This run uses the ASAP7 PDK with modified .lib files. The gates' delay, capacitance and power values were changed, so the results differ from those of the original ASAP7. The other PDK files (.lef, .gds, wire RC) are unchanged.

--- src/rtl/dose_scheduler.sv ---
// Dose scheduler: per-slot minute countdowns feeding a round-robin alarm FSM
// with acknowledge, snooze and missed-dose timeout.
module dose_slot #(
    parameter int CNT_W = 11
) (
    input  logic             clock,
    input  logic             reset,
    input  logic             min_tick_i,
    input  logic             load_i,
    input  logic [CNT_W-1:0] load_val_i,
    input  logic             clr_i,
    output logic             active_o,
    output logic             pending_o,
    output logic             dup_o
);
    logic [CNT_W-1:0] interval_q, interval_d, count_q, count_d;
    logic             pending_q, pending_d, expire;

    always_comb begin
        interval_d = interval_q;
        count_d    = count_q;
        pending_d  = pending_q;
        expire     = 1'b0;
        if (load_i) begin
            interval_d = load_val_i;
            count_d    = load_val_i;
            pending_d  = 1'b0;
        end else begin
            // interval 0 freezes the slot, so the reload can never underflow
            if (min_tick_i && interval_q != '0) begin
                if (count_q == CNT_W'(1)) begin
                    expire  = 1'b1;
                    count_d = interval_q;
                end else begin
                    count_d = count_q - CNT_W'(1);
                end
            end
            pending_d = (pending_q & ~clr_i) | expire;
        end
    end

    always_ff @(posedge clock) begin
        if (!reset) begin
            interval_q <= '0;
            count_q    <= '0;
            pending_q  <= 1'b0;
        end else begin
            interval_q <= interval_d;
            count_q    <= count_d;
            pending_q  <= pending_d;
        end
    end

    assign active_o  = (interval_d != '0);
    assign pending_o = pending_q;
    // a fresh expiry landing on an unserved dose means the older one is lost
    assign dup_o     = expire & pending_q & ~clr_i;
endmodule

module dose_scheduler #(
    parameter  int NUM_SLOTS  = 4,
    parameter  int CNT_W      = 11,
    parameter  int SNOOZE_MIN = 5,
    parameter  int MISS_LIMIT = 30,
    localparam int SW         = $clog2(NUM_SLOTS)
) (
    input  logic             clock,
    input  logic             reset,
    input  logic             min_tick,
    input  logic             cfg_we,
    input  logic [SW-1:0]    cfg_slot,
    input  logic [CNT_W-1:0] cfg_interval,
    input  logic             ack,
    input  logic             snooze,
    output logic             tmr_enable,
    output logic             alarm,
    output logic [SW-1:0]    alarm_slot,
    output logic             missed_pulse
);
    localparam int MMAX = (MISS_LIMIT > SNOOZE_MIN) ? MISS_LIMIT : SNOOZE_MIN;
    localparam int MW   = $clog2(MMAX + 1);
    localparam logic [1:0] S_IDLE   = 2'd0;
    localparam logic [1:0] S_ALARM  = 2'd1;
    localparam logic [1:0] S_SNOOZE = 2'd2;

    logic [1:0]           state_q, state_d;
    logic [SW-1:0]        slot_q, slot_d, rr_q, rr_d, mslot_q, mslot_d, pick, dslot, slot_nxt;
    logic [MW-1:0]        mcnt_q, mcnt_d;
    logic                 missed_q, missed_d, tmr_en_q, found, fsm_miss, cfg_hit;
    logic [NUM_SLOTS-1:0] load_vec, clr_vec, active_vec, pend_vec, dup_vec, pend_vis;
    int                   arb_k;

    for (genvar g = 0; g < NUM_SLOTS; g++) begin : g_slot
        dose_slot #(.CNT_W(CNT_W)) u_slot (
            .clock      (clock),
            .reset      (reset),
            .min_tick_i (min_tick),
            .load_i     (load_vec[g]),
            .load_val_i (cfg_interval),
            .clr_i      (clr_vec[g]),
            .active_o   (active_vec[g]),
            .pending_o  (pend_vec[g]),
            .dup_o      (dup_vec[g])
        );
    end

    always_comb begin
        load_vec = '0;
        if (cfg_we) load_vec[cfg_slot] = 1'b1;
    end

    // a slot being rewritten this cycle is not offered to the arbiter
    assign pend_vis = pend_vec & ~load_vec;
    assign slot_nxt = (slot_q == SW'(NUM_SLOTS - 1)) ? '0 : slot_q + SW'(1);
    assign cfg_hit  = cfg_we && (cfg_slot == slot_q) && (state_q != S_IDLE);

    always_comb begin
        found = 1'b0;
        pick  = '0;
        arb_k = 0;
        for (int i = 0; i < NUM_SLOTS; i++) begin
            arb_k = int'(rr_q) + i;
            if (arb_k >= NUM_SLOTS) arb_k = arb_k - NUM_SLOTS;
            if (!found && pend_vis[SW'(arb_k)]) begin
                found = 1'b1;
                pick  = SW'(arb_k);
            end
        end
        dslot = '0;
        for (int i = NUM_SLOTS - 1; i >= 0; i--)
            if (dup_vec[i]) dslot = SW'(i);
    end

    always_comb begin
        state_d  = state_q;
        slot_d   = slot_q;
        rr_d     = rr_q;
        mcnt_d   = mcnt_q;
        clr_vec  = '0;
        fsm_miss = 1'b0;
        case (state_q)
            S_IDLE: if (found) begin
                slot_d  = pick;
                mcnt_d  = '0;
                state_d = S_ALARM;
            end
            S_ALARM: begin
                if (cfg_hit) begin
                    state_d = S_IDLE;
                end else if (ack) begin
                    clr_vec[slot_q] = 1'b1;
                    rr_d            = slot_nxt;
                    state_d         = S_IDLE;
                end else if (snooze) begin
                    mcnt_d  = '0;
                    state_d = S_SNOOZE;
                end else if (min_tick) begin
                    if (mcnt_q == MW'(MISS_LIMIT - 1)) begin
                        fsm_miss        = 1'b1;
                        clr_vec[slot_q] = 1'b1;
                        rr_d            = slot_nxt;
                        state_d         = S_IDLE;
                    end else begin
                        mcnt_d = mcnt_q + MW'(1);
                    end
                end
            end
            S_SNOOZE: begin
                if (cfg_hit) begin
                    state_d = S_IDLE;
                end else if (min_tick) begin
                    if (mcnt_q == MW'(SNOOZE_MIN - 1)) begin
                        mcnt_d  = '0;
                        state_d = S_ALARM;
                    end else begin
                        mcnt_d = mcnt_q + MW'(1);
                    end
                end
            end
            default: state_d = S_IDLE;
        endcase
        // the FSM's own timeout pulse wins over a countdown overrun
        missed_d = fsm_miss | (|dup_vec);
        mslot_d  = fsm_miss ? slot_q : dslot;
    end

    always_ff @(posedge clock) begin
        if (!reset) begin
            state_q  <= S_IDLE;
            slot_q   <= '0;
            rr_q     <= '0;
            mcnt_q   <= '0;
            missed_q <= 1'b0;
            mslot_q  <= '0;
            tmr_en_q <= 1'b0;
        end else begin
            state_q  <= state_d;
            slot_q   <= slot_d;
            rr_q     <= rr_d;
            mcnt_q   <= mcnt_d;
            missed_q <= missed_d;
            mslot_q  <= mslot_d;
            tmr_en_q <= |active_vec;
        end
    end

    assign alarm        = (state_q == S_ALARM);
    assign alarm_slot   = missed_q ? mslot_q : slot_q;
    assign missed_pulse = missed_q;
    assign tmr_enable   = tmr_en_q;
endmodule

--- config.mk ---
export PLATFORM = asap7
export DESIGN_NAME = dose_scheduler
export DESIGN_NICKNAME = d
export VERILOG_FILES = /design/src/rtl/dose_scheduler.sv
export SDC_FILE = /design/constraint.sdc
export NUM_CORES = 1
export LEC_CHECK = 0
export BC_NLDM_LIB_FILES = /design/modified/asap7sc7p5t_AO_RVT_FF_nldm_211120.lib /design/modified/asap7sc7p5t_INVBUF_RVT_FF_nldm_220122.lib /design/modified/asap7sc7p5t_OA_RVT_FF_nldm_211120.lib /design/modified/asap7sc7p5t_SIMPLE_RVT_FF_nldm_211120.lib /design/modified/asap7sc7p5t_SEQ_RVT_FF_nldm_220123.lib
export BUFFER_PORTS_ARGS = -buffer_cell BUFx3_ASAP7_75t_R
export CAP_MARGIN = 10
export CELL_PAD_IN_SITES_DETAIL_PLACEMENT = 0
export CELL_PAD_IN_SITES_GLOBAL_PLACEMENT = 1
export CORE_MARGIN = 1
export CORE_UTILIZATION = 30
export CORNER = BC
export CTS_CLUSTER_SIZE = 12
export DETAILED_ROUTE_END_ITERATION = 8
export PLACE_DENSITY_LB_ADDON = 0.1
export SLEW_MARGIN = 10
export SYNTH_ARGS = -nofsm -noshare
export SYNTH_HDL_FRONTEND = slang
export SYNTH_SLANG_ARGS = --single-unit
--- constraint.sdc ---
# times in ps, capacitances in fF
create_clock -name clock -period 202 [get_ports clock]
set_input_delay 40.4 -clock clock [delete_from_list [all_inputs] [get_ports clock]]
set_output_delay 40.4 -clock clock [all_outputs]
set_load 10 [all_outputs]
--- asap7_excerpts/config.mk ---
# From asap7/config.mk (excerpt)
# The design's config.mk overrides what is set with ?=.
export DONT_USE_CELLS          = *x1p*_ASAP7* *xp*_ASAP7*
export DONT_USE_CELLS          += SDF* ICG*
export IO_PLACER_H             ?= M4
export IO_PLACER_V             ?= M5
export MIN_ROUTING_LAYER       ?= M2
export MIN_CLK_ROUTING_LAYER   ?= M4
export MAX_ROUTING_LAYER       ?= M7
--- asap7_excerpts/tech.lef ---
# From asap7/lef/asap7_tech_1x_201209.lef (excerpt)
LAYER M2
  TYPE ROUTING ;
  DIRECTION HORIZONTAL ;
  WIDTH 0.018 ;
  PITCH 0.045 0.036 ;
END M2
LAYER M3
  TYPE ROUTING ;
  DIRECTION VERTICAL ;
  PITCH 0.036 ;
  WIDTH 0.018 ;
END M3
LAYER M4
  TYPE ROUTING ;
  DIRECTION HORIZONTAL ;
  PITCH 0.048 ;
  WIDTH 0.024 ;
END M4
LAYER M5
  TYPE ROUTING ;
  DIRECTION VERTICAL ;
  PITCH 0.048 ;
  WIDTH 0.024 ;
END M5
LAYER M6
  TYPE ROUTING ;
  DIRECTION HORIZONTAL ;
  PITCH 0.064 ;
  WIDTH 0.032 ;
END M6
LAYER M7
  TYPE ROUTING ;
  DIRECTION VERTICAL ;
  PITCH 0.064 ;
  WIDTH 0.032 ;
  TYPE ROUTING ;
  DIRECTION VERTICAL ;
END M7
# From asap7/lef/asap7sc7p5t_28_R_1x_220121a.lef (excerpt)
SITE asap7sc7p5t
  CLASS CORE ;
  SIZE 0.054 BY 0.270 ;
END asap7sc7p5t
--- asap7_excerpts/setRC.tcl ---
# From asap7/setRC.tcl (excerpt)
# Resistance in kohm and capacitance in fF, per um of wire. Final timing uses extracted values instead.
set_layer_rc -layer M2 -resistance 4.62311E-02 -capacitance 1.84542E-01
set_layer_rc -layer M3 -resistance 3.63251E-02 -capacitance 1.53955E-01
set_layer_rc -layer M4 -resistance 2.03083E-02 -capacitance 1.89434E-01
set_layer_rc -layer M5 -resistance 1.93005E-02 -capacitance 1.71593E-01
set_layer_rc -layer M6 -resistance 1.18619E-02 -capacitance 1.76146E-01
set_layer_rc -layer M7 -resistance 1.25311E-02 -capacitance 1.47030E-01
set_wire_rc -signal -resistance 3.23151E-02 -capacitance 1.73323E-01
set_wire_rc -clock -resistance 5.13971E-02 -capacitance 1.44549E-01
--- asap7_excerpts/modified/cells.lib ---
/* modified .lib (not the original values) */
/* Excerpt of the modified library that the flow read. Cells: for some kinds of gate, the type with
   the most total area after synthesis (run 1). Some cells of the worst setup path after synthesis
   (run 1) are included. Some of that path's arcs have their delay table, with only the index points
   near the path's slews and loads. Of an arc's conditions, only those that set its delay on the
   path are kept. The other tables are samples, cut to their first index points. Units and nominal
   conditions, the same in each file, are given once. Everything else is left out. */
/* /design/modified/asap7sc7p5t_AO_RVT_FF_nldm_211120.lib (modified) */
library (asap7sc7p5t_AO_RVT_FF_nldm_211120) {
  delay_model : table_lookup;
  capacitive_load_unit (1,ff);
  leakage_power_unit : "1pW";
  time_unit : "1ps";
  voltage_unit : "1V";
  input_threshold_pct_fall : 50;
  input_threshold_pct_rise : 50;
  nom_voltage : 0.77;
  output_threshold_pct_fall : 50;
  output_threshold_pct_rise : 50;
  slew_lower_threshold_pct_fall : 10;
  slew_lower_threshold_pct_rise : 10;
  slew_upper_threshold_pct_fall : 90;
  slew_upper_threshold_pct_rise : 90;
  lu_table_template (delay_template_7x7_x1) {
    variable_1 : input_net_transition;
    variable_2 : total_output_net_capacitance;
  }
  cell (AO21x1_ASAP7_75t_R) {
    area : 0.08748;
    leakage_power () {
      value : 67.2524;
    }
    pin (Y) {
      direction : output;
      function : "(A1 * A2) + (B)";
    }
    pin (A1) {
      direction : input;
      capacitance : 0.936212;
    }
    pin (A2) {
      direction : input;
      capacitance : 0.957601;
    }
    pin (B) {
      direction : input;
      capacitance : 0.958039;
    }
  }
  cell (AOI211x1_ASAP7_75t_R) {
    area : 0.17496;
    pin (Y) {
      direction : output;
      function : "(!A1 * !B * !C) + (!A2 * !B * !C)";
      timing () {
        related_pin : "C";
        timing_sense : negative_unate;
        timing_type : combinational;
        when : "(!A1 * A2 * !B)";
        cell_rise (delay_template_7x7_x1) {
          index_1 ("10, 20");
          index_2 ("5.76, 11.52");
          values ( \
            "17.591, 30.6516", \
            "19.2919, 32.3888" \
          );
        }
      }
    }
    pin (A1) {
      direction : input;
      capacitance : 1.38281;
    }
    pin (A2) {
      direction : input;
      capacitance : 1.50547;
    }
    pin (B) {
      direction : input;
      capacitance : 1.47236;
    }
    pin (C) {
      direction : input;
      capacitance : 1.60012;
    }
  }
}
/* /design/modified/asap7sc7p5t_INVBUF_RVT_FF_nldm_220122.lib (modified) */
library (asap7sc7p5t_INVBUF_RVT_FF_nldm_211120) {
  lu_table_template (delay_template_7x7_x1) {
    variable_1 : input_net_transition;
    variable_2 : total_output_net_capacitance;
  }
  cell (BUFx2_ASAP7_75t_R) {
    area : 0.0729;
    leakage_power () {
      value : 72.1922;
    }
    pin (Y) {
      direction : output;
      function : "A";
      timing () {
        related_pin : "A";
        timing_sense : positive_unate;
        timing_type : combinational;
        cell_rise (delay_template_7x7_x1) {
          index_1 ("5, 10, 20");
          index_2 ("1.44, 2.88, 5.76");
          values ( \
            "7.82813, 9.23894, 11.7406", \
            "8.76875, 10.176, 12.6792", \
            "10.4357, 11.8341, 14.331" \
          );
        }
      }
    }
    pin (A) {
      direction : input;
      capacitance : 0.894415;
    }
  }
  cell (INVx1_ASAP7_75t_R) {
    area : 0.04374;
    leakage_power () {
      value : 30.3331;
    }
    pin (Y) {
      direction : output;
      function : "!A";
    }
    pin (A) {
      direction : input;
      capacitance : 0.752088;
    }
  }
  cell (INVx3_ASAP7_75t_R) {
    area : 0.0729;
    pin (Y) {
      direction : output;
      function : "!A";
      timing () {
        related_pin : "A";
        timing_sense : negative_unate;
        timing_type : combinational;
        cell_fall (delay_template_7x7_x1) {
          index_1 ("10, 20, 40, 80");
          index_2 ("1.44, 2.88, 5.76");
          values ( \
            "4.68786, 6.21461, 8.63898", \
            "5.81634, 7.90755, 11.1066", \
            "7.2167, 9.96154, 14.2683", \
            "8.79527, 12.4571, 18.2239" \
          );
        }
      }
    }
    pin (A) {
      direction : input;
      capacitance : 2.15539;
    }
  }
}
/* /design/modified/asap7sc7p5t_OA_RVT_FF_nldm_211120.lib (modified) */
library (asap7sc7p5t_OA_RVT_FF_nldm_211120) {
  lu_table_template (delay_template_7x7_x1) {
    variable_1 : input_net_transition;
    variable_2 : total_output_net_capacitance;
  }
  power_lut_template (power_template_7x7_x1) {
    variable_1 : input_transition_time;
    variable_2 : total_output_net_capacitance;
  }
  cell (OA211x2_ASAP7_75t_R) {
    area : 0.11664;
    pin (Y) {
      direction : output;
      function : "(A1 * B * C) + (A2 * B * C)";
      timing () {
        related_pin : "B";
        timing_sense : positive_unate;
        timing_type : combinational;
        when : "(A1 * A2 * C)";
        cell_fall (delay_template_7x7_x1) {
          index_1 ("20, 40, 80, 160");
          index_2 ("2.88, 5.76");
          values ( \
            "33.4935, 38.1248", \
            "40.4906, 45.1163", \
            "52.2678, 57.1197", \
            "69.3829, 74.6462" \
          );
        }
      }
    }
    pin (A1) {
      direction : input;
      capacitance : 0.838807;
    }
    pin (A2) {
      direction : input;
      capacitance : 0.884149;
    }
    pin (B) {
      direction : input;
      capacitance : 0.677376;
    }
    pin (C) {
      direction : input;
      capacitance : 0.693255;
    }
  }
  cell (OA21x2_ASAP7_75t_R) {
    area : 0.10206;
    leakage_power () {
      value : 110.105;
    }
    pin (Y) {
      direction : output;
      function : "(A1 * B) + (A2 * B)";
      timing () {
        related_pin : "A1";
        timing_sense : positive_unate;
        timing_type : combinational;
        cell_rise (delay_template_7x7_x1) {
          index_1 ("10, 20");
          index_2 ("1.44, 2.88");
          values ( \
            "17.4271, 20.0065", \
            "20.2824, 22.8352" \
          );
        }
      }
      internal_power () {
        related_pin : "B";
        when : "(!A1 * A2)";
        rise_power (power_template_7x7_x1) {
          index_1 ("5, 10, 20");
          index_2 ("1.44, 2.88, 5.76");
          values ( \
            "0.187935, 0.196632, 0.206324", \
            "0.182828, 0.190948, 0.201155", \
            "0.178712, 0.184522, 0.188102" \
          );
        }
      }
    }
    pin (A1) {
      direction : input;
      capacitance : 0.958453;
    }
    pin (A2) {
      direction : input;
      capacitance : 1.00516;
    }
    pin (B) {
      direction : input;
      capacitance : 0.986298;
    }
  }
}
/* /design/modified/asap7sc7p5t_SIMPLE_RVT_FF_nldm_211120.lib (modified) */
library (asap7sc7p5t_SIMPLE_RVT_FF_nldm_250407) {
  lu_table_template (delay_template_7x7) {
    variable_1 : input_net_transition;
    variable_2 : total_output_net_capacitance;
  }
  power_lut_template (power_template_7x7) {
    variable_1 : input_transition_time;
    variable_2 : total_output_net_capacitance;
  }
  cell (AND2x2_ASAP7_75t_R) {
    area : 0.08748;
    cell_leakage_power : 63.0588;
    leakage_power () {
      value : 63.0588;
    }
    pin (Y) {
      direction : output;
      function : "(A * B)";
      internal_power () {
        related_pin : "B";
        rise_power (power_template_7x7) {
          index_1 ("5, 10");
          index_2 ("1.44, 2.88, 5.76");
          values ( \
            "0.363809, 0.375958, 0.387651", \
            "0.358307, 0.368927, 0.381803" \
          );
        }
      }
    }
    pin (A) {
      direction : input;
      capacitance : 0.814359;
    }
    pin (B) {
      direction : input;
      capacitance : 0.830896;
    }
  }
  cell (AND4x1_ASAP7_75t_R) {
    area : 0.10206;
    pin (Y) {
      direction : output;
      function : "(A * B * C * D)";
      timing () {
        related_pin : "C";
        timing_sense : positive_unate;
        timing_type : combinational;
        cell_rise (delay_template_7x7) {
          index_1 ("20, 40");
          index_2 ("0.72, 1.44, 2.88");
          values ( \
            "24.3531, 27.3491, 32.3722", \
            "26.6396, 29.7317, 34.8671" \
          );
        }
      }
    }
    pin (A) {
      direction : input;
      capacitance : 0.94693;
    }
    pin (B) {
      direction : input;
      capacitance : 0.883957;
    }
    pin (C) {
      direction : input;
      capacitance : 0.88144;
    }
    pin (D) {
      direction : input;
      capacitance : 0.907281;
    }
  }
  cell (NAND2x1_ASAP7_75t_R) {
    area : 0.08748;
    cell_leakage_power : 54.0369;
    leakage_power () {
      value : 54.0369;
    }
    pin (Y) {
      direction : output;
      function : "(!A) + (!B)";
      timing () {
        related_pin : "B";
        timing_sense : negative_unate;
        timing_type : combinational;
        cell_rise (delay_template_7x7) {
          index_1 ("10, 20, 40");
          index_2 ("1.44, 2.88, 5.76");
          values ( \
            "10.313, 14.4458, 22.4947", \
            "13.3536, 17.9554, 26.0191", \
            "17.6696, 23.7109, 33.162" \
          );
        }
      }
    }
    pin (A) {
      direction : input;
      capacitance : 1.43504;
    }
    pin (B) {
      direction : input;
      capacitance : 1.43713;
    }
  }
  cell (NOR2x1_ASAP7_75t_R) {
    area : 0.08748;
    cell_leakage_power : 29.8174;
    leakage_power () {
      value : 29.8174;
    }
    pin (Y) {
      direction : output;
      function : "(!A * !B)";
      timing () {
        related_pin : "A";
        timing_sense : negative_unate;
        timing_type : combinational;
        cell_rise (delay_template_7x7) {
          index_1 ("5, 10, 20");
          index_2 ("0.72, 1.44, 2.88");
          values ( \
            "7.13901, 9.12662, 13.0141", \
            "8.42133, 10.4724, 14.3794", \
            "10.0734, 12.5188, 16.8601" \
          );
        }
      }
    }
    pin (A) {
      direction : input;
      capacitance : 1.43806;
    }
    pin (B) {
      direction : input;
      capacitance : 1.45753;
    }
  }
  cell (OR3x1_ASAP7_75t_R) {
    area : 0.08748;
    cell_leakage_power : 64.0699;
    leakage_power () {
      value : 64.0699;
    }
    pin (Y) {
      direction : output;
      function : "(A) + (B) + (C)";
      timing () {
        related_pin : "A";
        timing_sense : positive_unate;
        timing_type : combinational;
        cell_rise (delay_template_7x7) {
          index_1 ("5, 10");
          index_2 ("0.72, 1.44, 2.88");
          values ( \
            "6.69031, 8.08429, 10.6971", \
            "7.63277, 9.02852, 11.6463" \
          );
        }
      }
    }
    pin (A) {
      direction : input;
      capacitance : 0.777897;
    }
    pin (B) {
      direction : input;
      capacitance : 0.729693;
    }
    pin (C) {
      direction : input;
      capacitance : 0.769059;
    }
  }
  cell (XNOR2x2_ASAP7_75t_R) {
    area : 0.16038;
    cell_leakage_power : 75.6389;
    leakage_power () {
      value : 75.6389;
    }
    pin (Y) {
      direction : output;
      function : "(A * B) + (!A * !B)";
      timing () {
        related_pin : "A";
        timing_sense : non_unate;
        timing_type : combinational;
        cell_rise (delay_template_7x7) {
          index_1 ("5, 10");
          index_2 ("1.44, 2.88, 5.76");
          values ( \
            "21.7721, 24.1528, 28.4272", \
            "22.9852, 25.3717, 29.6417" \
          );
        }
      }
    }
    pin (A) {
      direction : input;
      capacitance : 1.20129;
    }
    pin (B) {
      direction : input;
      capacitance : 1.12592;
    }
  }
}
/* /design/modified/asap7sc7p5t_SEQ_RVT_FF_nldm_220123.lib (modified) */
library (asap7sc7p5t_SEQ_RVT_FF_nldm_220123) {
  lu_table_template (delay_template_7x7) {
    variable_1 : input_net_transition;
    variable_2 : total_output_net_capacitance;
  }
  power_lut_template (passive_power_template_7x1) {
    variable_1 : input_transition_time;
  }
  cell (DFFHQNx1_ASAP7_75t_R) {
    area : 0.2916;
    leakage_power () {
      value : 85.8979;
    }
    pin (QN) {
      direction : output;
      function : "IQN";
      timing () {
        related_pin : "CLK";
        timing_sense : non_unate;
        timing_type : rising_edge;
        cell_rise (delay_template_7x7) {
          index_1 ("5, 10");
          index_2 ("2.88, 5.76, 11.52");
          values ( \
            "25.9451, 31.5062, 41.2408", \
            "26.884, 32.4577, 42.2002" \
          );
        }
      }
    }
    pin (CLK) {
      direction : input;
      capacitance : 0.636852;
      internal_power () {
        when : "(!D * !QN)";
        fall_power (passive_power_template_7x1) {
          index_1 ("5, 10");
          values ( \
            "0.430663, 0.427187" \
          );
        }
      }
    }
    pin (D) {
      direction : input;
      capacitance : 0.758047;
    }
    ff (IQN,IQNN) {
      clocked_on : "CLK";
      next_state : "!D";
    }
  }
}
The following results are with the modified .lib, not the original.
# Cells and area after synthesis (run 1), for the excerpt's cell types
[synth_cells_by_type] lib_cell="DFFHQNx1" n=107 area_um2=31.201
[synth_cells_by_type] lib_cell="AND2x2" n=98 area_um2=8.573
[synth_cells_by_type] lib_cell="OA21x2" n=62 area_um2=6.328
[synth_cells_by_type] lib_cell="AO21x1" n=72 area_um2=6.299
[synth_cells_by_type] lib_cell="INVx1" n=84 area_um2=3.674
[synth_cells_by_type] lib_cell="XNOR2x2" n=20 area_um2=3.208
[synth_cells_by_type] lib_cell="OA211x2" n=25 area_um2=2.916
[synth_cells_by_type] lib_cell="NAND2x1" n=32 area_um2=2.799
[synth_cells_by_type] lib_cell="AOI211x1" n=14 area_um2=2.449
[synth_cells_by_type] lib_cell="NOR2x1" n=28 area_um2=2.449
[synth_cells_by_type] lib_cell="OR3x1" n=26 area_um2=2.274
[synth_cells_by_type] lib_cell="BUFx2" n=28 area_um2=2.041
[synth_cells_by_type] lib_cell="AND4x1" n=18 area_um2=1.837
[synth_cells_by_type] lib_cell="INVx3" n=1 area_um2=0.073
[synth_cells_by_type] lib_cell="types not in the excerpt (38)" n=190 area_um2=24.553
[synth_cells_by_type] lib_cell="total" n=805 area_um2=100.675

# Worst setup path after synthesis (run 1), arc by arc
# OpenSTA, ideal clock, no wires.
[synth_launch] path_kind="reg-to-reg" launch_clk_at_ps=0.0
[synth_arcs] lib_cell="DFFHQNx1" pins="CLK -> QN" edge_in_out="rise -> rise" input_transition_ps=0.0 load_cap_fF=7.18 arc_delay_ps=32.9 t_out_ps=32.9
[synth_arcs] lib_cell="INVx3" pins="A -> Y" edge_in_out="rise -> fall" input_transition_ps=30.5 load_cap_fF=4.19 arc_delay_ps=10.7 t_out_ps=43.6
[synth_arcs] lib_cell="NAND2x1" pins="B -> Y" edge_in_out="fall -> rise" input_transition_ps=13.1 load_cap_fF=4.49 arc_delay_ps=20.1 t_out_ps=63.7
[synth_arcs] lib_cell="INVx1" pins="A -> Y" edge_in_out="rise -> fall" input_transition_ps=35.3 load_cap_fF=10.67 arc_delay_ps=35.9 t_out_ps=99.6
[synth_arcs] lib_cell="OA211x2" pins="B -> Y" edge_in_out="fall -> fall" input_transition_ps=54.1 load_cap_fF=3.02 arc_delay_ps=44.9 t_out_ps=144.5
[synth_arcs] lib_cell="AOI211x1" pins="C -> Y" edge_in_out="fall -> rise" input_transition_ps=16.0 load_cap_fF=6.06 arc_delay_ps=19.3 t_out_ps=163.8
[synth_arcs] lib_cell="AND4x1" pins="C -> Y" edge_in_out="rise -> rise" input_transition_ps=35.2 load_cap_fF=0.95 arc_delay_ps=27.0 t_out_ps=190.8
[synth_arcs] lib_cell="OA21x2" pins="A1 -> Y" edge_in_out="rise -> rise" input_transition_ps=12.7 load_cap_fF=0.76 arc_delay_ps=17.0 t_out_ps=207.8
[synth_path_end] arrival_time_ps=207.8 t_required_ps=192.8 slack_ps=-15.0

The following results are with the modified .lib, not the original.
==> flow_metrics.py, run 1 <==
metrics = {
    "status": {
        "status": "finished, final reports clean",
    },
    "grt": {
        "grt_pass1_wl_mm": 4.02,
        "grt_busiest_layer": "M2",
        "grtUsagem3_pct": 16.3,
        "grt_pass1_vias": 7112,
        "m2_usage_pct": 19.0,
        "grt_max_degree": 36,
        "grt-ovfl-total": 0,
        "grtUsagem4_pct": 1.31,
        "grt_usage_pct": 7.94,
    },
    "layout": {
        "antenna_cells": 0,
        "layout.cells.most_common": "DFFHQNx1",
        "layout.nets": 887,
        "syn_to_final_growth_pct": 11.0,
        "layout_common_cells": "107 x DFFHQNx1, 98 x AND2x2, 83 x INVx1",
        "fill_cells": 1573,
        "instances_no_fill": 1007,
        "layout-drive-gt1-share_pct": 42.2,
    },
    "synth": {
        "synth_area_um2": 101,
        "ys_async_sr_fraction_pct": 0,
        "ys_seq_area_share_pct": 31.0,
        "syn_inst": 805,
        "synth_cell_type_count": 52,
        "syn_nets": 824,
        "synth_seq_cells": 107,
        "synthFlopType": "DFFHQNx1",
        "yosysWarnings": 1,
        "avgSynthCellArea_um2": 0.125,
    },
    "clock_network": {
        "clkLatencyLatePin_ps": 36,
        "cts_root_buf": "BUFx4",
        "clock_sinks": 107,
        "cts.path.max_buffers": 2,
        "cts_buffers": 9,
        "hold_buffers": 0,
        "ctsResizeCount": 0,
        "postCtsSetupRepairBufs": 0,
        "cts_tree": "done",
        "path_clk_slew_ps": 18,
        "htree_levels": 3,
    },
    "placed_design": {
        "place_inst": 991,
        "dp_hpwl_mm": 2.00,
        "gp_congestion": 0.558,
        "port_buffers": 23,
    },
    "drt": {
        "postRouteAntennaNets": 0,
        "drt-pass1-iter-count": 4,
        "wl_per_cell_um": 2.67,
        "drt-initial-drc-count": 148,
        "wirelength_mm": 2.69,
        "drc": 0,
        "vias": 7755,
        "via_per_inst": 7.70,
    },
    "pwr": {
        "switchingPower_mw": 1.02,
        "power_frac_clock_pct": 23.3,
        "seqPwrFrac_pct": 29.5,
        "cellLeakagePower_nw": 56.7,
        "total_power_mw": 2.08,
        "comb_power_share_pct": 47.2,
        "internal_power_mw": 1.07,
        "switching_share_pct": 48.9,
        "max-vdd-ir-drop_mv": 4.41,
        "powerDensity_nw_per_um2": 18600,
    },
    "critical_path": {
        "start_kind": "flip-flop",
        "timing.reg2reg.setup_slack_ps": 6,
        "endpoint_kind": "flip-flop",
        "cp_data_required_time_ps": 236,
        "critical_path_class": "reg -> reg",
        "arrival_ps": 230,
        "critPathMaxFanout": 5,
    },
    "floorplanning": {
        "initial_core_util_pct": 30.5,
        "core_area_um2": 330,
        "io_pins": 24,
        "die_width_um": 20.3,
        "num_rows": 67,
        "die_height_um": 20.3,
        "dieArea_um2": 413,
    },
    "timing": {
        "hold_violations": 0,
        "fin_crit_sh_pct": 97.1,
        "maxSlewHeadroom_pct": 78.2,
        "fmaxAchievable_mhz": 5100,
        "setup_viol": 0,
        "tightest_slew_ps": 69.9,
        "drv_slew": 0,
        "period_needed_ps": 196,
        "clock_skew_ps": 4.50,
        "rsz0062_at_grt": "no",
    },
    "min_path": {
        "worstHoldPathType": "in -> reg",
    },
    "flow_run": {
        "max-cap-violations": 0,
    },
}
[flip-flops by register name, summed over array words and instances, names as in the netlist]
name and count:
tmr_enable 1, rr_q 2, missed_pulse 1, g_slot.u_slot.pending_o 4, slot_q 2, mcnt_q 5
g_slot.u_slot.interval_q 44, g_slot.u_slot.count_q 44, state_q 2, mslot_q 2
[cell type report]
type | count | area (µm²) | area share, %
clock inverter | 4 | 0.292 | 0.261
clock buffer | 12 | 1.71 | 1.53
timing repair buffer | 87 | 7.96 | 7.12
sequential | 107 | 31.2 | 27.9
tap | 134 | 3.91 | 3.50
inverter | 88 | 3.94 | 3.52
multi-input combinational | 575 | 62.8 | 56.2
[final timing paths]
kind	start	endpoint	cells past startpoint
worst max register to register	g_slot[1].u_slot.count_q[2]$_SDFFE_PN0P_	g_slot[1].u_slot.count_q[9]$_SDFFE_PN0P_	6
worst min register to register	g_slot[0].u_slot.count_q[5]$_SDFFE_PN0P_	g_slot[0].u_slot.count_q[5]$_SDFFE_PN0P_	2
worst min-delay path	snooze	state_q[1]$_SDFFE_PN0P_	3
worst max-delay path	g_slot[1].u_slot.count_q[2]$_SDFFE_PN0P_	g_slot[1].u_slot.count_q[9]$_SDFFE_PN0P_	6
[synthesized netlist by cell type (2+ instances only)]
cell      count  area, µm²
OA22x2        2      0.292
BUFx3         4      0.350
XNOR2x1       2      0.350
OA222x2       2      0.350
OR4x1         4      0.408
OAI22x1       5      0.729
AO221x1      11       1.60
NOR2x1       28       2.45
BUFx2        28       2.04
OAI21x1       7      0.816
OA211x2      25       2.92
AO222x2       3      0.525
OR3x1        26       2.27
AND4x1       18       1.84
AO22x1        8       1.05
AO211x2       4      0.933
INVx2         3      0.175
OA21x2       62       6.33
XOR2x2       10       1.60
AND2x2       98       8.57
NAND3x1       5      0.802
OA31x2        3      0.656
XNOR2x2      20       3.21
NOR2x2        2      0.292
AND3x1       46       4.02
INVx1        84       3.67
NAND2x1      32       2.80
AND5x2        2      0.583
OR5x1         8      0.933
AOI21x1       7      0.816
AND5x1        9       1.05
AO32x1       11       1.28
AO21x1       72       6.30
AND4x2        5      0.583
OR2x2         5      0.437
AOI211x1     14       2.45
DFFHQNx1    107       31.2
AO31x2        7       1.63
OR3x4         3      0.394
[cell families after synthesis]
group | after synthesis | synth area share (%)
xor+xnor | 32 | 5.13
compound gates | 247 | 29.1
buf+inv | 123 | 6.65
flops | 107 | 31.0
simple gates | 296 | 28.1
[power groups by stage]
stage               clock network, mW  logic [mW]  registers [mW]
finish                          0.486       0.984           0.615
CTS                             0.492       0.986           0.616
global route                    0.515        1.02           0.619
global placement                    0       0.978           0.633
detailed placement                  0       0.982           0.632
floorplan                           0       0.815           0.641
[through the flow]
step                worst slack, ps  util [%]  hold WS (ps)  instance area [µm²]  setup TNS [ps]
floorplan                     -1.09         -          30.2                  101           -1.09
global placement               2.67      33.3          31.2                  110               0
detailed placement             2.24      33.3          31.2                  110               0
CTS                            6.83      33.9          25.1                  112               0
global route                   4.17      33.9          26.0                  112               0
finish                         5.89      33.9          26.5                  112               0
[critical path: stages, from the launching register on]
cell	delay, ps
DFFHQNx1	34
AND4x2	41
AND5x2	37
AND2x2	21
XNOR2x2	27
OA21x2	17
OA21x2	17
[layer usage]
layer  routed length (µm)  vias to the layer above
M1                      -                     2995
M2                   1160                     4376
M3                   1340                      351
M4                    139                       33
M5                     43                        0
M6                      0                        0
M7                      0                        -
(Power assumes the default switching activity.)
==> inputs of run 2 (changes only) <==
- CTS_CLUSTER_SIZE: 12 -> 14
- SLEW_MARGIN: 10 -> not set
- clock period: 202 -> 160 ps (I/O delays scaled with it)
The following results are with the modified .lib, not the original.
==> run 2 against run 1 <==
Net effect:
- the run now ends with setup timing unresolved
- worst hold slack worse by 7.1 ps
- global-route usage is 0.50 points higher
- combinational power is 52% higher
- sequential power is 22% higher
- via count is 8.4% higher
- fmax is 14% higher
- first-iteration DRC count is 16% higher
- clock skew hardly changed
- setup slack worse by 18 ps
- clock power is 29% higher
==> flow_metrics.py, run 2 (synthesis results as in run 1) <==
metrics = {
    "timing": {
        "tightest_slew_ps": 52.1,
        "drv_slew": 0,
        "rsz0062_at_grt": "yes",
        "setup_ws_ps": -11.6,
        "clock_skew_ps": 4.52,
        "fin_crit_sh_pct": 107,
        "maxSlewHeadroom_pct": 83.7,
        "period_needed_ps": 172,
        "hold_violations": 0,
        "setup_viol": 31,
        "fmaxAchievable_mhz": 5830,
        "worst_hold_slack_ps": 19.4,
    },
    "grt": {
        "grt_usage_pct": 8.44,
        "grtUsagem4_pct": 1.76,
        "grt_pass1_wl_mm": 4.31,
        "grt-ovfl-total": 0,
        "grt_busiest_layer": "M2",
        "grtUsagem3_pct": 17.4,
        "grt_max_degree": 23,
        "grt_pass1_vias": 7795,
        "m2_usage_pct": 20.4,
    },
    "status": {
        "violations": "setup timing",
        "status": "complete, but fails checks",
    },
    "clock_network": {
        "cts_tree": "done",
        "htree_levels": 3,
        "clkLatencyLatePin_ps": 36,
        "hold_buffers": 0,
        "cts.path.max_buffers": 2,
        "cts_root_buf": "BUFx4",
        "clock_sinks": 107,
        "path_clk_slew_ps": 17,
        "cts_buffers": 9,
    },
    "layout": {
        "final_cell_area_um2": 128,
        "syn_to_final_growth_pct": 27.1,
        "instances_no_fill": 1156,
        "top_regs": "g_slot.u_slot.count_q x44, g_slot.u_slot.interval_q x44, mcnt_q x5",
        "antenna_cells": 0,
        "layout-drive-gt1-share_pct": 55.2,
        "layout_common_cells": "218 x BUFx3, 96 x AND2x2, 89 x DFFHQNx1",
        "final_core_util_pct": 38.8,
        "layout.cells.most_common": "BUFx3",
        "layout.nets": 1036,
    },
    "min_path": {
        "worstHoldPathType": "in -> reg",
        "worstHoldEndpoint": "state_q[1]$_SDFFE_PN0P_",
        "min_from": "snooze",
        "holdPathStages": 3,
    },
    "critical_path": {
        "critPathMaxFanout": 2,
        "worstRegToRegCells": 6,
        "start_kind": "flip-flop",
        "rr_endpoint": "g_slot[0].u_slot.count_q[10]$_SDFFE_PN0P_",
        "critical_path_class": "reg -> reg",
        "timing.rr.start": "g_slot[0].u_slot.count_q[1]$_SDFFE_PN0P_",
        "cp_data_required_time_ps": 189,
        "timing.reg2reg.setup_slack_ps": -12,
        "arrival_ps": 201,
        "endpoint_kind": "flip-flop",
    },
    "drt": {
        "wl_per_cell_um": 2.45,
        "wirelength_mm": 2.84,
        "drc": 0,
        "drt-pass1-iter-count": 4,
        "drt-initial-drc-count": 171,
        "postRouteAntennaNets": 0,
        "vias": 8408,
        "via_per_inst": 7.27,
    },
    "pwr": {
        "max-vdd-ir-drop_mv": 6.36,
        "powerDensity_nw_per_um2": 22500,
        "total_power_mw": 2.87,
        "cellLeakagePower_nw": 72.3,
    },
    "placed_design": {
        "dp_hpwl_mm": 2.16,
        "port_buffers": 23,
        "gp_congestion": 0.577,
        "place_inst": 1117,
        "dpl-instance-area_um2": 123,
    },
    "flow_run": {
        "max-cap-violations": 0,
    },
    "floorplanning": {
        "core_area_um2": 330,
        "dieArea_um2": 413,
        "initial_core_util_pct": 30.5,
        "die_height_um": 20.3,
        "num_rows": 67,
        "die_width_um": 20.3,
        "io_pins": 24,
    },
}
## run 2: cell count changes in the layout (fill, tap and decap cells not counted), sizes merged
cell / previous run / this run
BUF: 99 / 248
## run 2: worst max-delay path, cell delays in order, from the launching register on
cell	delay, ps
DFFHQNx1	27
AND4x2	30
AND4x1	28
AND2x2	19
XNOR2x1	17
AND3x1	22
OA31x2	21
## run 2: final cells by class
class / instances / area, µm²
Timing Repair Buffer: 236 / 21.7
Inverter: 88 / 4.04
Clock inverter: 4 / 0.262
Sequential cell: 107 / 31.5
Clock buffer: 12 / 1.88
Multi-Input combinational cell: 575 / 64.8
Tap cell: 134 / 3.91
Fill cell: 1657 / 202
## run 2: through the flow
step | setup TNS [ps] | setup slack [ps]
after floorplan | -494 | -34.5
after global placement | -872 | -26.3
after detailed placement | -886 | -26.5
after CTS | -206 | -12.2
after global routing | -322 | -16.2
final | -205 | -11.6
## run 2: worst max path at each step
stage / endpoint / start / slack (ps) / depth (start not counted)
floorplan: mcnt_q[1]$_SDFFE_PN0P_ / cfg_slot[1] / -35 / 8
global placement: mcnt_q[1]$_SDFFE_PN0P_ / cfg_slot[1] / -26 / 9
detailed placement: mcnt_q[1]$_SDFFE_PN0P_ / cfg_slot[1] / -26 / 9
CTS: missed_pulse$_SDFF_PN0_ / g_slot[2].u_slot.count_q[3]$_SDFFE_PN0P_ / -12 / 6
global route: g_slot[0].u_slot.count_q[10]$_SDFFE_PN0P_ / g_slot[0].u_slot.count_q[1]$_SDFFE_PN0P_ / -16 / 6
finish: g_slot[0].u_slot.count_q[10]$_SDFFE_PN0P_ / g_slot[0].u_slot.count_q[1]$_SDFFE_PN0P_ / -12 / 6
## run 2: per-layer routing
layer,routed length [µm],vias to the layer above
M7,0,-
M6,0,0
M5,25,0
M4,160,25
M3,1410,324
M2,1240,4765
M1,-,3294
## run 2: repair_timing
action,4_1_cts,5_1_grt
gates resized for setup,11,12
hold endpoints to repair,0,0
setup buffers,15,10
setup endpoints to repair,39,47
pin swaps,51,29
## run 2: report_power, final
group / internal (mW) / switching (mW)
Sequential: 0.673 / 0.0748
Clock: 0.180 / 0.446
Combinational: 0.640 / 0.860
Total: 1.49 / 1.38
==> inputs of run 3 (changes only) <==
- ABC_CLOCK_PERIOD_IN_PS: not set -> 160
- REMOVE_ABC_BUFFERS: not set -> 1
The following results are with the modified .lib, not the original.
==> run 3 against run 2 <==
Net effect:
- the flow still finishes with violations (setup timing)
- register-to-register slack lost 4 ps
- largest cell class unchanged
- worst hold slack lost 0.30 ps
- die area did not move
- sequential power is 0.5% lower
- sequential share of layout area hardly changed
- clock power is 19% lower
==> flow_metrics.py, run 3 (synthesis results as in run 1) <==
metrics = {
    "status": {
        "status": "complete, but fails checks",
        "violations": "setup timing",
    },
    "grt": {
        "grtUsagem3_pct": 18.6,
        "m2_usage_pct": 19.7,
        "grt_usage_pct": 8.60,
        "grt_pass1_wl_mm": 4.36,
        "grt_busiest_layer": "M2",
        "grt_pass1_vias": 7932,
        "grt-ovfl-total": 0,
        "grt_max_degree": 35,
        "grtUsagem4_pct": 1.69,
    },
    "min_path": {
        "worstHoldPathType": "in -> reg",
    },
    "timing": {
        "drv_slew": 0,
        "tightest_slew_ps": 54.8,
        "setup_ws_ps": -15.2,
        "fmaxAchievable_mhz": 5710,
        "rsz0062_at_grt": "yes",
        "clock_skew_ps": 3.61,
        "period_needed_ps": 175,
        "hold_violations": 0,
        "maxSlewHeadroom_pct": 82.9,
        "setup_viol": 34,
        "fin_crit_sh_pct": 109,
    },
    "clock_network": {
        "cts.path.max_buffers": 2,
        "cts_tree": "done",
        "hold_buffers": 0,
        "clock_sinks": 107,
        "path_clk_slew_ps": 17,
        "htree_levels": 3,
        "clkLatencyLatePin_ps": 35,
        "cts_buffers": 9,
        "cts_root_buf": "BUFx4",
    },
    "layout": {
        "layout.cells.most_common": "BUFx3",
        "layout_common_cells": "223 x BUFx3, 104 x DFFHQNx1, 95 x AND2x2",
        "layout.nets": 1043,
        "antenna_cells": 0,
        "final_cell_area_um2": 127,
        "top_regs": "g_slot.u_slot.count_q x44, g_slot.u_slot.interval_q x44, mcnt_q x5",
        "instances_no_fill": 1162,
        "syn_to_final_growth_pct": 26.2,
        "final_core_util_pct": 38.5,
        "layout-drive-gt1-share_pct": 52.7,
    },
    "pwr": {
        "max-vdd-ir-drop_mv": 6.15,
        "cellLeakagePower_nw": 71.5,
        "powerDensity_nw_per_um2": 21800,
    },
    "placed_design": {
        "gp_congestion": 0.568,
        "dp_hpwl_mm": 2.19,
        "dpl-instance-area_um2": 122,
        "dp_slack_ps": -27.6,
        "place_inst": 1124,
        "port_buffers": 23,
    },
    "floorplanning": {
        "die_width_um": 20.3,
        "core_area_um2": 330,
        "initial_core_util_pct": 30.5,
        "io_pins": 24,
        "dieArea_um2": 413,
        "die_height_um": 20.3,
        "num_rows": 67,
    },
    "critical_path": {
        "endpoint_kind": "flip-flop",
        "arrival_ps": 207,
        "cp_data_required_time_ps": 192,
        "critical_path_class": "reg -> reg",
        "critPathMaxFanout": 7,
        "start_kind": "flip-flop",
    },
    "flow_run": {
        "max-cap-violations": 0,
    },
    "drt": {
        "postRouteAntennaNets": 0,
        "drt-pass1-iter-count": 4,
        "vias": 8515,
        "via_per_inst": 7.33,
        "drc": 0,
        "drt-initial-drc-count": 157,
        "wirelength_mm": 2.90,
        "wl_per_cell_um": 2.50,
    },
}
run 3: changes by cell type in the layout (fill, tap and decap cells not counted), sizes merged:
cell,before,now
AND2,99,100
INV,92,93
BUF,248,252
run 3: power by group:
part	internal [mW]	switching, mW	leakage, nW	total (mW)
combinational	0.647	0.868	60.6	1.51
sequential	0.671	0.0734	10.0	0.744
clock	0.0970	0.409	0.813	0.506
total	1.41	1.35	71.5	2.76
run 3: final cells by class:
type / instances / area (µm²)
Clock buffer: 10 / 1.06
Clock inverter: 5 / 0.277
Fill cell: 1652 / 203
Inverter: 88 / 3.99
Multi-Input combinational cell: 576 / 64.5
Sequential cell: 107 / 31.2
Tap cell: 134 / 3.91
Timing Repair Buffer: 242 / 22.1
run 3: per-stage QoR:
step                      TNS, ps  power [mW]  hold WS (ps)
after floorplan             -2354        1.80          30.2
after global placement       -898        2.17          31.5
after detailed placement     -906        2.17          32.1
after CTS                    -234        2.74          17.0
after global routing         -392        2.86          17.1
final                        -269        2.76          19.1
run 3: worst paths after layout:
kind,startpoint,endpoint,slack (ps),depth (start not counted)
setup reg to reg,g_slot[0].u_slot.interval_q[9]$_SDFF_PN0_,g_slot[0].u_slot.count_q[9]$_SDFFE_PN0P_,-15,8
setup / recovery,g_slot[0].u_slot.interval_q[9]$_SDFF_PN0_,g_slot[0].u_slot.count_q[9]$_SDFFE_PN0P_,-15,8
hold / removal,snooze,state_q[1]$_SDFFE_PN0P_,19,3
hold reg to reg,g_slot[0].u_slot.count_q[5]$_SDFFE_PN0P_,g_slot[0].u_slot.count_q[5]$_SDFFE_PN0P_,32,2
run 3: timing repair:
| item | 4_1_cts | 5_1_grt |
|---|---|---|
| gates cloned | 3 | 1 |
| endpoints found under the setup margin | 43 | 45 |
| resized for setup | 22 | 13 |
| setup buffers | 14 | 9 |
| pin swaps | 63 | 40 |
run 3: routing by layer:
layer / up-vias / wire length, µm
M6: 0 / 0
M2: 4765 / 1220
M3: 405 / 1480
M4: 36 / 176
M5: 0 / 33
M7: - / 0
M1: 3309 / -
run 3: worst max-delay path: stages (launching register included):
cell	delay, ps
DFFHQNx1	26
AND4x1	29
AND5x2	37
NOR2x2	11
BUFx3	12
AND2x4	18
BUFx6f	9
AO221x1	13
AND2x2	14
